$ cat src/rtl/instruction_loader_pkg.sv
// Shared definitions for the instruction image loader.
// Holds the FSM state encoding, the default sync byte and word/address widths.
// Imported by the loader top; no logic lives here.
package instruction_loader_pkg;

    localparam int          WORD_W        = 16;
    localparam int          ADDR_W        = 16;
    localparam int          DEPTH_DEF     = 256;
    localparam logic [7:0]  SYNC_BYTE_DEF = 8'hA5;

    // Loader FSM states, 3-bit encoding
    typedef enum logic [2:0] {
        ST_IDLE    = 3'd0,
        ST_LEN_HI  = 3'd1,
        ST_LEN_LO  = 3'd2,
        ST_DATA_HI = 3'd3,
        ST_DATA_LO = 3'd4,
        ST_CSUM    = 3'd5,
        ST_DONE    = 3'd6,
        ST_ERROR   = 3'd7
    } state_t;

endpackage

$ cat src/rtl/instruction_loader.sv
// Parses a SYNC/LEN/WORDS/CSUM byte stream and writes 16-bit words into instruction memory.
// Latency: memory write strobe is registered, one cycle after the WORD_LO byte transfer.
// Backpressure: rx_ready is low only for the single DONE cycle; every other cycle accepts a byte.
module instruction_loader
    import instruction_loader_pkg::*;
#(
    parameter int                 DEPTH      = DEPTH_DEF,
    parameter logic [ADDR_W-1:0]  START_ADDR = 16'h0,
    parameter logic [7:0]         SYNC_BYTE  = SYNC_BYTE_DEF
) (
    input  logic               i_clk,
    input  logic               i_rst,
    input  logic [7:0]         i_rx_data,
    input  logic               i_rx_valid,
    output logic               o_rx_ready,
    output logic               o_imem_we,
    output logic [ADDR_W-1:0]  o_imem_addr,
    output logic [WORD_W-1:0]  o_imem_wdata,
    output logic               o_cpu_hold,
    output logic               o_load_done,
    output logic               o_load_error
);

    // Length limit widened by one bit so a 16-bit length never overflows the compare
    localparam logic [16:0] LP_DEPTH = 17'(DEPTH);

    state_t              r_state;
    state_t              w_state_next;
    logic [15:0]         r_len;
    logic [15:0]         r_count;
    logic [ADDR_W-1:0]   r_addr;
    logic [7:0]          r_hi;
    logic [7:0]          r_csum;
    logic                r_imem_we;
    logic [ADDR_W-1:0]   r_imem_addr;
    logic [WORD_W-1:0]   r_imem_wdata;

    logic                w_rx_ready;
    logic                w_xfer;
    logic                w_is_sync;
    logic                w_sync_start;
    logic [15:0]         w_len_full;
    logic [15:0]         w_count_inc;

    assign w_xfer       = i_rx_valid & w_rx_ready;
    assign w_is_sync    = (i_rx_data == SYNC_BYTE);
    // SYNC only restarts from IDLE or ERROR; inside a frame it is ordinary data
    assign w_sync_start = w_xfer & w_is_sync & ((r_state == ST_IDLE) | (r_state == ST_ERROR));
    assign w_len_full   = {r_len[15:8], i_rx_data};
    assign w_count_inc  = r_count + 16'd1;

    // State register
    always_ff @(posedge i_clk or negedge i_rst) begin
        if (!i_rst) begin
            r_state <= ST_IDLE;
        end else begin
            r_state <= w_state_next;
        end
    end

    // Next-state logic: every transition except DONE->IDLE waits for a byte transfer
    always_comb begin
        w_state_next = r_state;
        case (r_state)
            ST_IDLE:    if (w_sync_start) w_state_next = ST_LEN_HI;
            ST_LEN_HI:  if (w_xfer) w_state_next = ST_LEN_LO;
            ST_LEN_LO: begin
                if (w_xfer) begin
                    if (w_len_full == 16'd0)                w_state_next = ST_CSUM;
                    else if ({1'b0, w_len_full} > LP_DEPTH) w_state_next = ST_ERROR;
                    else                                    w_state_next = ST_DATA_HI;
                end
            end
            ST_DATA_HI: if (w_xfer) w_state_next = ST_DATA_LO;
            ST_DATA_LO: begin
                if (w_xfer) w_state_next = (w_count_inc == r_len) ? ST_CSUM : ST_DATA_HI;
            end
            ST_CSUM: begin
                if (w_xfer) w_state_next = (i_rx_data == r_csum) ? ST_DONE : ST_ERROR;
            end
            ST_DONE:    w_state_next = ST_IDLE;
            ST_ERROR:   if (w_sync_start) w_state_next = ST_LEN_HI;
            default:    w_state_next = ST_IDLE;
        endcase
    end

    // Outputs decoded from state: hold covers the whole frame plus DONE and ERROR
    always_comb begin
        w_rx_ready   = (r_state != ST_DONE);
        o_cpu_hold   = (r_state != ST_IDLE);
        o_load_done  = (r_state == ST_DONE);
        o_load_error = (r_state == ST_ERROR);
    end

    // Datapath: length, word count, address, high byte, running checksum and write port
    always_ff @(posedge i_clk or negedge i_rst) begin
        if (!i_rst) begin
            r_len        <= 16'd0;
            r_count      <= 16'd0;
            r_addr       <= START_ADDR;
            r_hi         <= 8'd0;
            r_csum       <= 8'd0;
            r_imem_we    <= 1'b0;
            r_imem_addr  <= '0;
            r_imem_wdata <= '0;
        end else begin
            r_imem_we <= 1'b0;
            if (w_sync_start) begin
                r_csum  <= 8'd0;
                r_count <= 16'd0;
                r_addr  <= START_ADDR;
            end else if (w_xfer) begin
                case (r_state)
                    ST_LEN_HI: begin
                        r_len[15:8] <= i_rx_data;
                        r_csum      <= r_csum ^ i_rx_data;
                    end
                    ST_LEN_LO: begin
                        r_len[7:0]  <= i_rx_data;
                        r_csum      <= r_csum ^ i_rx_data;
                    end
                    ST_DATA_HI: begin
                        r_hi        <= i_rx_data;
                        r_csum      <= r_csum ^ i_rx_data;
                    end
                    ST_DATA_LO: begin
                        r_imem_we    <= 1'b1;
                        r_imem_addr  <= r_addr;
                        r_imem_wdata <= {r_hi, i_rx_data};
                        r_addr       <= r_addr + 1'b1;
                        r_count      <= w_count_inc;
                        r_csum       <= r_csum ^ i_rx_data;
                    end
                    default: ;
                endcase
            end
            if (r_state == ST_DONE) begin
                r_addr <= START_ADDR;
            end
        end
    end

    assign o_rx_ready   = w_rx_ready;
    assign o_imem_we    = r_imem_we;
    assign o_imem_addr  = r_imem_addr;
    assign o_imem_wdata = r_imem_wdata;

endmodule

$ cat config.mk
export PLATFORM = ihp-sg13g2
export DESIGN_NAME = instruction_loader
export DESIGN_NICKNAME = d
export VERILOG_FILES = /design/src/rtl/instruction_loader_pkg.sv /design/src/rtl/instruction_loader.sv
export SDC_FILE = /design/constraint.sdc
export NUM_CORES = 1
export LEC_CHECK = 0
export ABC_AREA = 1
export BUFFER_PORTS_ARGS = -buffer_cell sg13g2_buf_2
export CORE_ASPECT_RATIO = 0.8
export CORE_MARGIN = 20
export CORE_UTILIZATION = 55
export CTS_CLUSTER_DIAMETER = 120
export DETAILED_ROUTE_END_ITERATION = 10
export PLACE_DENSITY = 0.8
export SYNTH_ARGS = -nofsm -noshare
export SYNTH_HDL_FRONTEND = slang
export SYNTH_SLANG_ARGS = --single-unit
$ cat constraint.sdc
create_clock -name i_clk -period 2.2 [get_ports i_clk]
set_input_delay 0.44 -clock i_clk [delete_from_list [all_inputs] [get_ports i_clk]]
set_output_delay 0.44 -clock i_clk [all_outputs]
set_load 0.005 [all_outputs]
==> reports/summary.txt, run 1 <==
Outcome - complete, but fails checks
Failing checks - max-fanout violations
Post_cts resized - 0
Final clock skew - 6.770 ps
Unrepaired setup endpoints after global routing - false
CP required - 2360 ps
Reg2reg start - r_state[2]
Most common cell on crit path - nor2_2
Worst path depth - 16
Clk slew on worst S/H paths - 30 ps
CTS HTree Levels - 4
Yosys Warn Count - 1
Gr ovfl total - 0
Synth-to-layout area growth - 15.03%
Clock latency on the worst-skew pair - 300 ps
Initial antenna violation count - 0
Die Y - 152.2 um
HP Class - flop to flop
Chip width - 180.3 um
Register area share after synthesis - 0.5659
Fin area - 9957 um^2
Post-synth top area cell - dfrbpq_1
PnR worst setup slack - 276.3 ps
DR DRC count - 0
Final ANT Viol Nets - 0
Total wire length - 15750 um
Tap Count - 0
RePlAce Congestion - 0.4997
Critical path startpoint - r_state[2]
Max-fanout violation count - 1
CP Max Fanout - 8
Post-CTS Hold Buffers - 0
Worst Path Class, Setup - flop to flop
Post-CTS Setup Repair Bufs - 0
DP Worst Slack - 218.2 ps
Core box area - 14780 um^2
Synth Instances - 527
Number of I/O port buffers - 47
Hold_ws - 295.6 ps
DRT Pass-1 Iters - 4
Largest net degree at the start of global routing - 17
Yosys reg bits - 100
CP Launch Type - flop
Synthesized area - 8657 um^2
Count leader, synth - dfrbpq_1
Critical Path, Cell by Cell - nand2_1 > nor2_2 > inv_2 > nor2_2 > inv_2 > nor3_2 > nand2_2 > nor2_2 > nand2_2 > nor2_2 > nand2_2 > nor2_2 > nand2_2 > nor2_2 > nor2_1 > nor3_1
Clock buffer depth - 2
Metal4 WL - 526 um
Relative slew slack - 0.8441
Metal2 usage - 0.1886
# rows - 28
Crit end category - flop
Metal3 GRT Util - 0.1293
Top cells by area, synth - dfrbpq_1 (57%), nand2_1 (8.0%), o21ai_1 (5.6%)
# fillers - 691
Max-cap violations - 0
GR Util Metal4 - 0.0003263
FMAX - 0.5198 GHz
Reg2reg end - r_addr[14]
Final nets - 620
Buffer type at the clock tree root - buf_8
Vias - 3843
Average cell area after synthesis - 16.43 um^2
DRT Metal2 WL - 8061 um
Distinct cells, synth - 27
Starting density of the core - 0.5855
Worst Path Arrival - 2090 ps
Synth top area share - 0.5659
Worst VDD drop - 0.01136 V
N_diodes - 0
Worst-Margin Slew - 390.9 ps
Leak - 0.3697 uW
Most used DFF post-synth - dfrbpq_1
Post-layout util - 0.6735
Final setup vio count - 0
Net count after synthesis - 538
PD cells - 697.7 nW/um^2
Crit path buf inv count - 2
Worst r2r path cells - 16
CTS tree - built
Gr busiest metal - Metal2
Synth top cells by count - dfrbpq_1 (100), nand2_1 (95), inv_1 (59), nor2_1 (53), o21ai_1 (53)
CP top delay family - simple AND/OR/NAND/NOR gates
Vias in the first global route - 3947
Slowest stage delay, CP - 280 ps
Worst setup path endpoint - r_addr[14]
Part of the cycle the worst path needs - 0.8744
Setup tns final - 0 ps
HPWL after detailed placement - 11810 um
First-pass GRT wire length - 24930 um
Clk sink count - 100
Total global-route track usage - 0.07784
Final Max Slew Viols - 0
CTS buffer count - 17
Flop2flop setup slack - 280 ps
Routed length per instance - 25.44 um
I/O pins - 48
Area post-placement - 9143 um^2
Via density - 6.208
Metal3 wire length - 7162 um
Crit path time final - 1924 ps
Fin. Hold Viols - 0
Slowest CP cell - dfrbpq_1
Drt first-iter violations - 215
Die ar. - 27440 um^2
Share of cells above drive strength 1 - 0.1405
registers in the layout, indices dropped and copies added, names as in the netlist:
| name | cells |
|---|---|
| r_state | 3 |
| r_count | 16 |
| r_csum | 8 |
| r_addr | 16 |
| r_hi | 8 |
| r_len | 16 |
| o_imem_wdata | 16 |
| o_imem_we | 1 |
| o_imem_addr | 16 |
layout by cell type (no fill, tap or decap), types with 16 or more instances in the layout:
master,count
a21oi_1,27
buf_1,34
buf_16,16
buf_2,48
dfrbpq_1,100
inv_1,71
nand2_1,95
nand3_1,21
nor2_1,53
nor3_1,20
o21ai_1,53
xnor2_1,17
per-layer routing:
layer   share of wire  up-vias
Metal1              -     1967
Metal3           0.45       89
Metal2           0.51     1787
Metal4          0.033        0
Metal5              0        -
worst register-to-register path, delay by kind of cell (launching register included):
kind | cells | stage delay [ps]
buf+inv | 2 | 130
simple gates | 14 | 1370
flops | 1 | 280
worst min path at each step:
| stage | from | to | slack [ps] | cells after the start |
|---|---|---|---|---|
| 2_1_floorplan | r_addr[2] | r_addr[2] | 270 | 2 |
| 3_3_place_gp | r_addr[2] | r_addr[2] | 280 | 2 |
| 3_5_place_dp | r_addr[2] | r_addr[2] | 280 | 2 |
| 4_1_cts | r_count[8] | r_count[8] | 300 | 2 |
| 5_1_grt | r_count[8] | r_count[8] | 310 | 2 |
| 6_report | r_count[8] | r_count[8] | 300 | 2 |
logic make-up (layout without fill, tap and decap cells):
family | Yosys count | count (layout) | share of synthesized area
flops | 100 | 100 | 0.5659
mux | 12 | 12 | 0.02515
buf+inv | 80 | 172 | 0.06141
simple gates | 228 | 228 | 0.2186
xor+xnor | 25 | 25 | 0.04192
compound gates | 82 | 82 | 0.08698
metrics by stage:
step                cells  total power [uW]
detailed placement    590              5283
finish                619              6947
CTS                   619              6962
global route          619              7263
floorplan             527              4752
global placement      590              5206
layout make-up:
| type | instances | area, um^2 | area share |
|---|---|---|---|
| Clock buffer | 17 | 749.3 | 0.07526 |
| Clock inverter | 12 | 65.32 | 0.006560 |
| Inverter | 61 | 335.7 | 0.03371 |
| Multi-Input combinational cell | 347 | 3226 | 0.3240 |
| Sequential cell | 100 | 4899 | 0.4920 |
| Timing Repair Buffer | 82 | 682.2 | 0.06851 |
power breakdown:
part	total (uW)	switching [uW]	internal (uW)
Sequential	3790	357	3430
Combinational	1510	856	650
Clock	1650	547	1100
Power figures use the tool's default switching activity.
==> run 2, diff against run 1 <==
- CORE_UTILIZATION: 55 -> 36
- CTS_CLUSTER_SIZE: default -> 6
- PLACE_DENSITY: 0.8 -> 0.57
- TNS_END_PERCENT: default -> 50
==> run 2 against run 1 <==
Effect of this change:
- the run still ends with max-fanout violations unresolved
- final area rose by 0.15%
- die area rose by 39%
- clock power barely moved
- count of clock-buffer cells in the layout did not move
- worst hold slack got worse by 1.8 ps
- clock skew rose by 7.6 ps
- sequential share of layout area fell by 0.072 points
- combinational power fell by 3%
- final cell count rose by 0.32%
- critical endpoint is now r_state[1]
- largest cell class unchanged
==> reports/summary.txt, run 2 (same netlist as run 1, synthesis figures left out) <==
Outcome - complete, but fails checks
Failing checks - max-fanout violations
PD cells - 690.8 nW/um^2 (-0.98%)
CP Launch Type - flop
Starting density of the core - 0.3787 (-0.2069)
Worst Path Class, Setup - flop to flop
Gr ovfl total - 0 (unchanged)
RePlAce Congestion - 0.4996 (about the same)
Clock buffer depth - 2 (unchanged)
Synth-to-layout area growth - 15.20%
Final ANT Viol Nets - 0 (unchanged)
Buffer type at the clock tree root - buf_8
Tap Count - 0 (unchanged)
Clk sink count - 100 (unchanged)
Post-CTS Hold Buffers - 0 (unchanged)
Worst r2r path cells - 12 (-4)
# rows - 35 (+25%)
Final Max Slew Viols - 0 (unchanged)
Via density - 5.892 (-5.1%)
Metal4 WL - 108 um (-79%)
Worst VDD drop - 0.01164 V (+2.5%)
Unrepaired setup endpoints after global routing - false
Final nets - 622 (+0.32%)
CTS HTree Levels - 4 (unchanged)
Top layer in use - Metal4
DRT Metal2 WL - 7805 um (-3.2%)
Final setup vio count - 0 (unchanged)
First-pass GRT wire length - 24570 um (-1.4%)
CP required - 2370 ps (about the same)
Die ar. - 38130 um^2 (+39%)
Part of the cycle the worst path needs - 0.8520 (-0.02238)
Max-cap violations - 0 (unchanged)
Reg2reg start - r_count[0]
Total wire length - 15510 um (-1.5%)
Multi-input logic area - 3226 um^2 (unchanged)
Setup tns final - 0 ps (unchanged)
I/O pins - 48 (unchanged)
Fin cells - 621 (+0.32%)
Crit path time final - 1874 ps (-49.23 ps)
DRT Pass-1 Iters - 4 (unchanged)
Worst-Margin Slew - 356.3 ps (-34.66 ps)
Final clock skew - 14.37 ps (+7.604 ps)
Post_cts resized - 0 (unchanged)
Leak - 0.8577 uW (+130%)
Post-CTS Setup Repair Bufs - 0 (unchanged)
Vias in the first global route - 3920 (-0.68%)
Metal3 wire length - 7597 um (+6.1%)
Hold_ws - 293.8 ps (-1.799 ps)
N_diodes - 0 (unchanged)
HP Class - flop to flop
Initial antenna violation count - 0 (unchanged)
Reg2reg end - r_state[1]
Crit end category - flop
HPWL after detailed placement - 12120 um (+2.6%)
DR DRC count - 0 (unchanged)
Largest net degree at the start of global routing - 17 (unchanged)
Clk slew on worst S/H paths - 30 ps (about the same)
Reg area - 4899 um^2 (unchanged)
Drt first-iter violations - 143 (-33%)
Number of I/O port buffers - 47 (unchanged)
# fillers - 1384 (+100%)
Relative slew slack - 0.8579 (+0.01382)
Share of cells above drive strength 1 - 0.1401 (-0.0004527)
Commonest non-fill, non-tap cell in the layout - dfrbpq_1
Clock latency on the worst-skew pair - 300 ps (about the same)
Flop2flop setup slack - 330 ps (+50 ps)
CP Max Fanout - 8 (unchanged)
Critical path startpoint - r_count[0]
Total global-route track usage - 0.05599 (-0.02185)
Die Y - 178.7 um (+17%)
FMAX - 0.5335 GHz (+2.6%)
Vias - 3659 (-4.8%)
Chip width - 213.4 um (+18%)
Core box area - 22860 um^2 (+55%)
CTS tree - built
Most frequent cells in the layout - dfrbpq_1 (100), nand2_1 (95), inv_1 (71)
Placed Cells - 592 (+0.34%)
Worst setup path endpoint - r_state[1]
Worst Path Arrival - 2040 ps (-50 ps)
Fin. Hold Viols - 0 (unchanged)
CTS buffer count - 17 (unchanged)
Max-fanout violation count - 1 (unchanged)
Routed length per instance - 24.98 um (-1.8%)
==> run 2: cell count changes in the layout (fill, tap and decap cells not counted), sizes merged <==
cell  previous run  this run
buf             99       101
==> run 2: area by class of cell <==
cell class | instances | share of cell area
Inverter | 61 | 0.03366
Timing Repair Buffer | 84 | 0.06987
Clock inverter | 12 | 0.006550
Sequential cell | 100 | 0.4913
Clock buffer | 17 | 0.07515
Multi-Input combinational cell | 347 | 0.3235
==> run 2: how the worst min path moves through the flow <==
stage,from,endpoint,cells past startpoint
final,r_addr[2],r_addr[2],2
after global routing,r_count[8],r_count[8],2
after CTS,r_addr[2],r_addr[2],2
after detailed placement,r_addr[2],r_addr[2],2
after global placement,r_addr[2],r_addr[2],2
after floorplan,r_addr[2],r_addr[2],2
==> run 2: routing by layer <==
metal   track usage  vias up
Metal4    0.0004748        0
Metal5            0        -
Metal1            -     1965
Metal3       0.1013       35
Metal2       0.1246     1659
==> run 2: metrics by stage <==
stage	power [uW]	worst slack (ps)	util	area, um^2
global route	7242	156.9	0.4362	9972
global placement	5241	220.2	0.4006	9157
finish	6889	325.5	0.4362	9972
detailed placement	5279	157.7	0.4006	9157
floorplan	4752	587.8	-	8657
CTS	6948	326.1	0.4362	9972
==> run 2: power breakdown <==
part	switching [uW]	internal (uW)
Clock	536	1100
Sequential	347	3430
Combinational	816	651
==> run 2: worst max-delay path, stage by stage (launching register included) <==
cell	delay (ps)
dfrbpq_1	270
nand3_1	210
nor3_2	130
nand4_1	240
nor3_2	160
nand4_1	210
nand2_1	70
nand2_1	90
xnor2_1	80
nor2b_2	120
nand3_1	70
nand2_1	40
a21oi_1	50
==> run 3, diff against run 2 <==
- BUFFER_PORTS_ARGS: -buffer_cell sg13g2_buf_2 -> default
- DONT_BUFFER_PORTS: default -> 1
- MAX_ROUTING_LAYER: default -> Metal4
- PLACE_DENSITY: 0.57 -> 0.55
==> run 3 against run 2 <==
Effect of this change:
- the run still ends with max-fanout violations unresolved
- clock power is essentially flat
- die area is the same
- critical path depth shrank 2
- final cell count shrank 10%
- worst setup slack lost 34 ps
- global-route usage grew 2.2 points
- count of clock-buffer cells in the layout is the same
==> reports/summary.txt, run 3 (same netlist as run 1, synthesis figures left out) <==
Outcome - complete, but fails checks
Failing checks - max-fanout violations
FMAX - 0.5239 GHz (-1.8%)
Crit path buf inv count - 0 (unchanged)
Clock buffer depth - 2 (unchanged)
Metal3 wire length - 7537 um (-0.79%)
CTS tree - built
Crit end category - flop
CTS HTree Levels - 4 (unchanged)
Core box area - 22860 um^2 (unchanged)
Slowest CP cell - dfrbpq_1
Initial antenna violation count - 0 (unchanged)
Final ANT Viol Nets - 0 (unchanged)
HP Class - input port to asynchronous set/reset pin
Routed length per instance - 27.23 um (+9.0%)
Die ar. - 38130 um^2 (unchanged)
Crit path time final - 1909 ps (+34.17 ps)
Buffer type at the clock tree root - buf_8
First-pass GRT wire length - 24000 um (-2.3%)
Most frequent cells in the layout - dfrbpq_1 (100), nand2_1 (95), inv_1 (71)
HPWL after detailed placement - 11110 um (-8.4%)
Unrepaired setup endpoints after global routing - false
Clock latency on the worst-skew pair - 290 ps (about the same)
Final nets - 558 (-10%)
Setup tns final - 0 ps (unchanged)
Worst Path Class, Setup - flop to flop
Reg area - 4899 um^2 (unchanged)
Synth-to-layout area growth - 8.824%
Post_cts resized - 0 (unchanged)
Fin. Hold Viols - 0 (unchanged)
Number of I/O port buffers - 0 (-100%)
CP Launch Type - flop
Post-CTS Setup Repair Bufs - 0 (unchanged)
CP Max Fanout - 8 (unchanged)
Total wire length - 15170 um (-2.2%)
Starting density of the core - 0.3787 (unchanged)
Worst Path Arrival - 2080 ps (+40 ps)
DRT Pass-1 Iters - 6 (+2)
Relative slew slack - 0.8910 (+0.03305)
Final Max Slew Viols - 0 (unchanged)
Chip width - 213.4 um (unchanged)
Post-CTS Hold Buffers - 0 (unchanged)
Clk slew on worst S/H paths - 30 ps (about the same)
Critical Path, Cell by Cell - nand2_2 > nor3_2 > nand4_1 > nor3_2 > nand4_1 > nor3_2 > xnor2_1 > xor2_1 > nand4_1 > a21oi_1
Metal4 WL - 143 um (+32%)
DRT Metal2 WL - 7486 um (-4.1%)
N_diodes - 0 (unchanged)
RePlAce Congestion - 0.6140 (+23%)
Slowest stage delay, CP - 270 ps (about the same)
Part of the cycle the worst path needs - 0.8676 (+0.01553)
Total power - 6691 uW (-2.9%)
Tap Count - 0 (unchanged)
Max-cap violations - 0 (unchanged)
Drt first-iter violations - 136 (-4.9%)
# rows - 35 (unchanged)
CP top delay family - simple AND/OR/NAND/NOR gates
Via density - 6.341 (+7.6%)
Share of cells above drive strength 1 - 0.07002 (-0.07008)
Final clock skew - 2.310 ps (-12.06 ps)
Final setup vio count - 0 (unchanged)
Gr ovfl total - 0 (unchanged)
Die Y - 178.7 um (unchanged)
Largest net degree at the start of global routing - 101 (+84)
Total global-route track usage - 0.07774 (+0.02175)
Leak - 0.8850 uW (+3.2%)
I/O pins - 48 (unchanged)
Clk sink count - 100 (unchanged)
Worst VDD drop - 0.01982 V (+70%)
Max-fanout violation count - 1 (unchanged)
Vias in the first global route - 3723 (-5.0%)
DR DRC count - 0 (unchanged)
CP required - 2370 ps (about the same)
Fin area - 9420 um^2 (-5.5%)
Worst-Margin Slew - 273.4 ps (-82.86 ps)
Commonest non-fill, non-tap cell in the layout - dfrbpq_1
# fillers - 1407 (+1.7%)
CTS buffer count - 17 (unchanged)
PD cells - 710.3 nW/um^2 (+2.8%)
Vias - 3532 (-3.5%)
Area post-placement - 8606 um^2 (-6.0%)
Multi-input logic area - 3226 um^2 (unchanged)
-- run 3: cell types whose count changed in the layout (fill, tap and decap cells not counted), sizes merged --
cell	change
buf	-64
-- run 3: power by group --
part | switching (uW) | internal [uW]
clock | 552 | 1100
combinational | 707 | 514
sequential | 379 | 3430
total | 1640 | 5050
-- run 3: worst register-to-register path: cells and delay by family, from the launching register on --
family / cells / stage delay (ps)
DFF: 1 / 270
AOI/OAI and AO/OA: 1 / 80
xor gates and xnor gates: 2 / 330
and+or+nand+nor: 7 / 1090
-- run 3: path summary, 6_finish.rpt --
path / slack [ps] / end / startpoint / cells past startpoint
worst min-delay path: 250 / o_imem_addr[10] / i_rst / 0
worst max-delay path: 290 / r_state[2] / r_count[0] / 10
worst min register to register: 290 / r_hi[7] / r_hi[7] / 2
worst max register to register: 290 / r_state[2] / r_count[0] / 10
min in group i_clk: 290 / r_hi[7] / r_hi[7] / 2
max in group asynchronous: 1860 / r_count[3] / i_rst / 0
-- run 3: metal layers --
layer | GRT usage | part of all wire | vias to the layer above
Metal1 | - | - | 1842
Metal2 | 0.1265 | 0.49 | 1645
Metal3 | 0.09981 | 0.50 | 45
Metal4 | 0 | 0.0094 | 0
Metal5 | - | 0 | -
-- run 3: layout make-up --
| cell class | count | share of cell area |
|---|---|---|
| clock buffer | 17 | 0.07955 |
| timing repair buffer | 20 | 0.01541 |
| clock inverter | 12 | 0.006934 |
| sequential | 100 | 0.5200 |
| multi-input combinational | 347 | 0.3424 |
| inverter | 61 | 0.03563 |
-- run 3: per-stage QoR --
step	worst slack, ps	hold WS (ps)	instances	utilization
after detailed placement	283.8	282.0	528	0.3764
after global placement	326.8	280.6	528	0.3764
after CTS	299.7	257.6	557	0.4121
final	291.4	247.1	557	0.4121
after global routing	88.02	243.0	557	0.4121
after floorplan	587.8	265.6	527	-
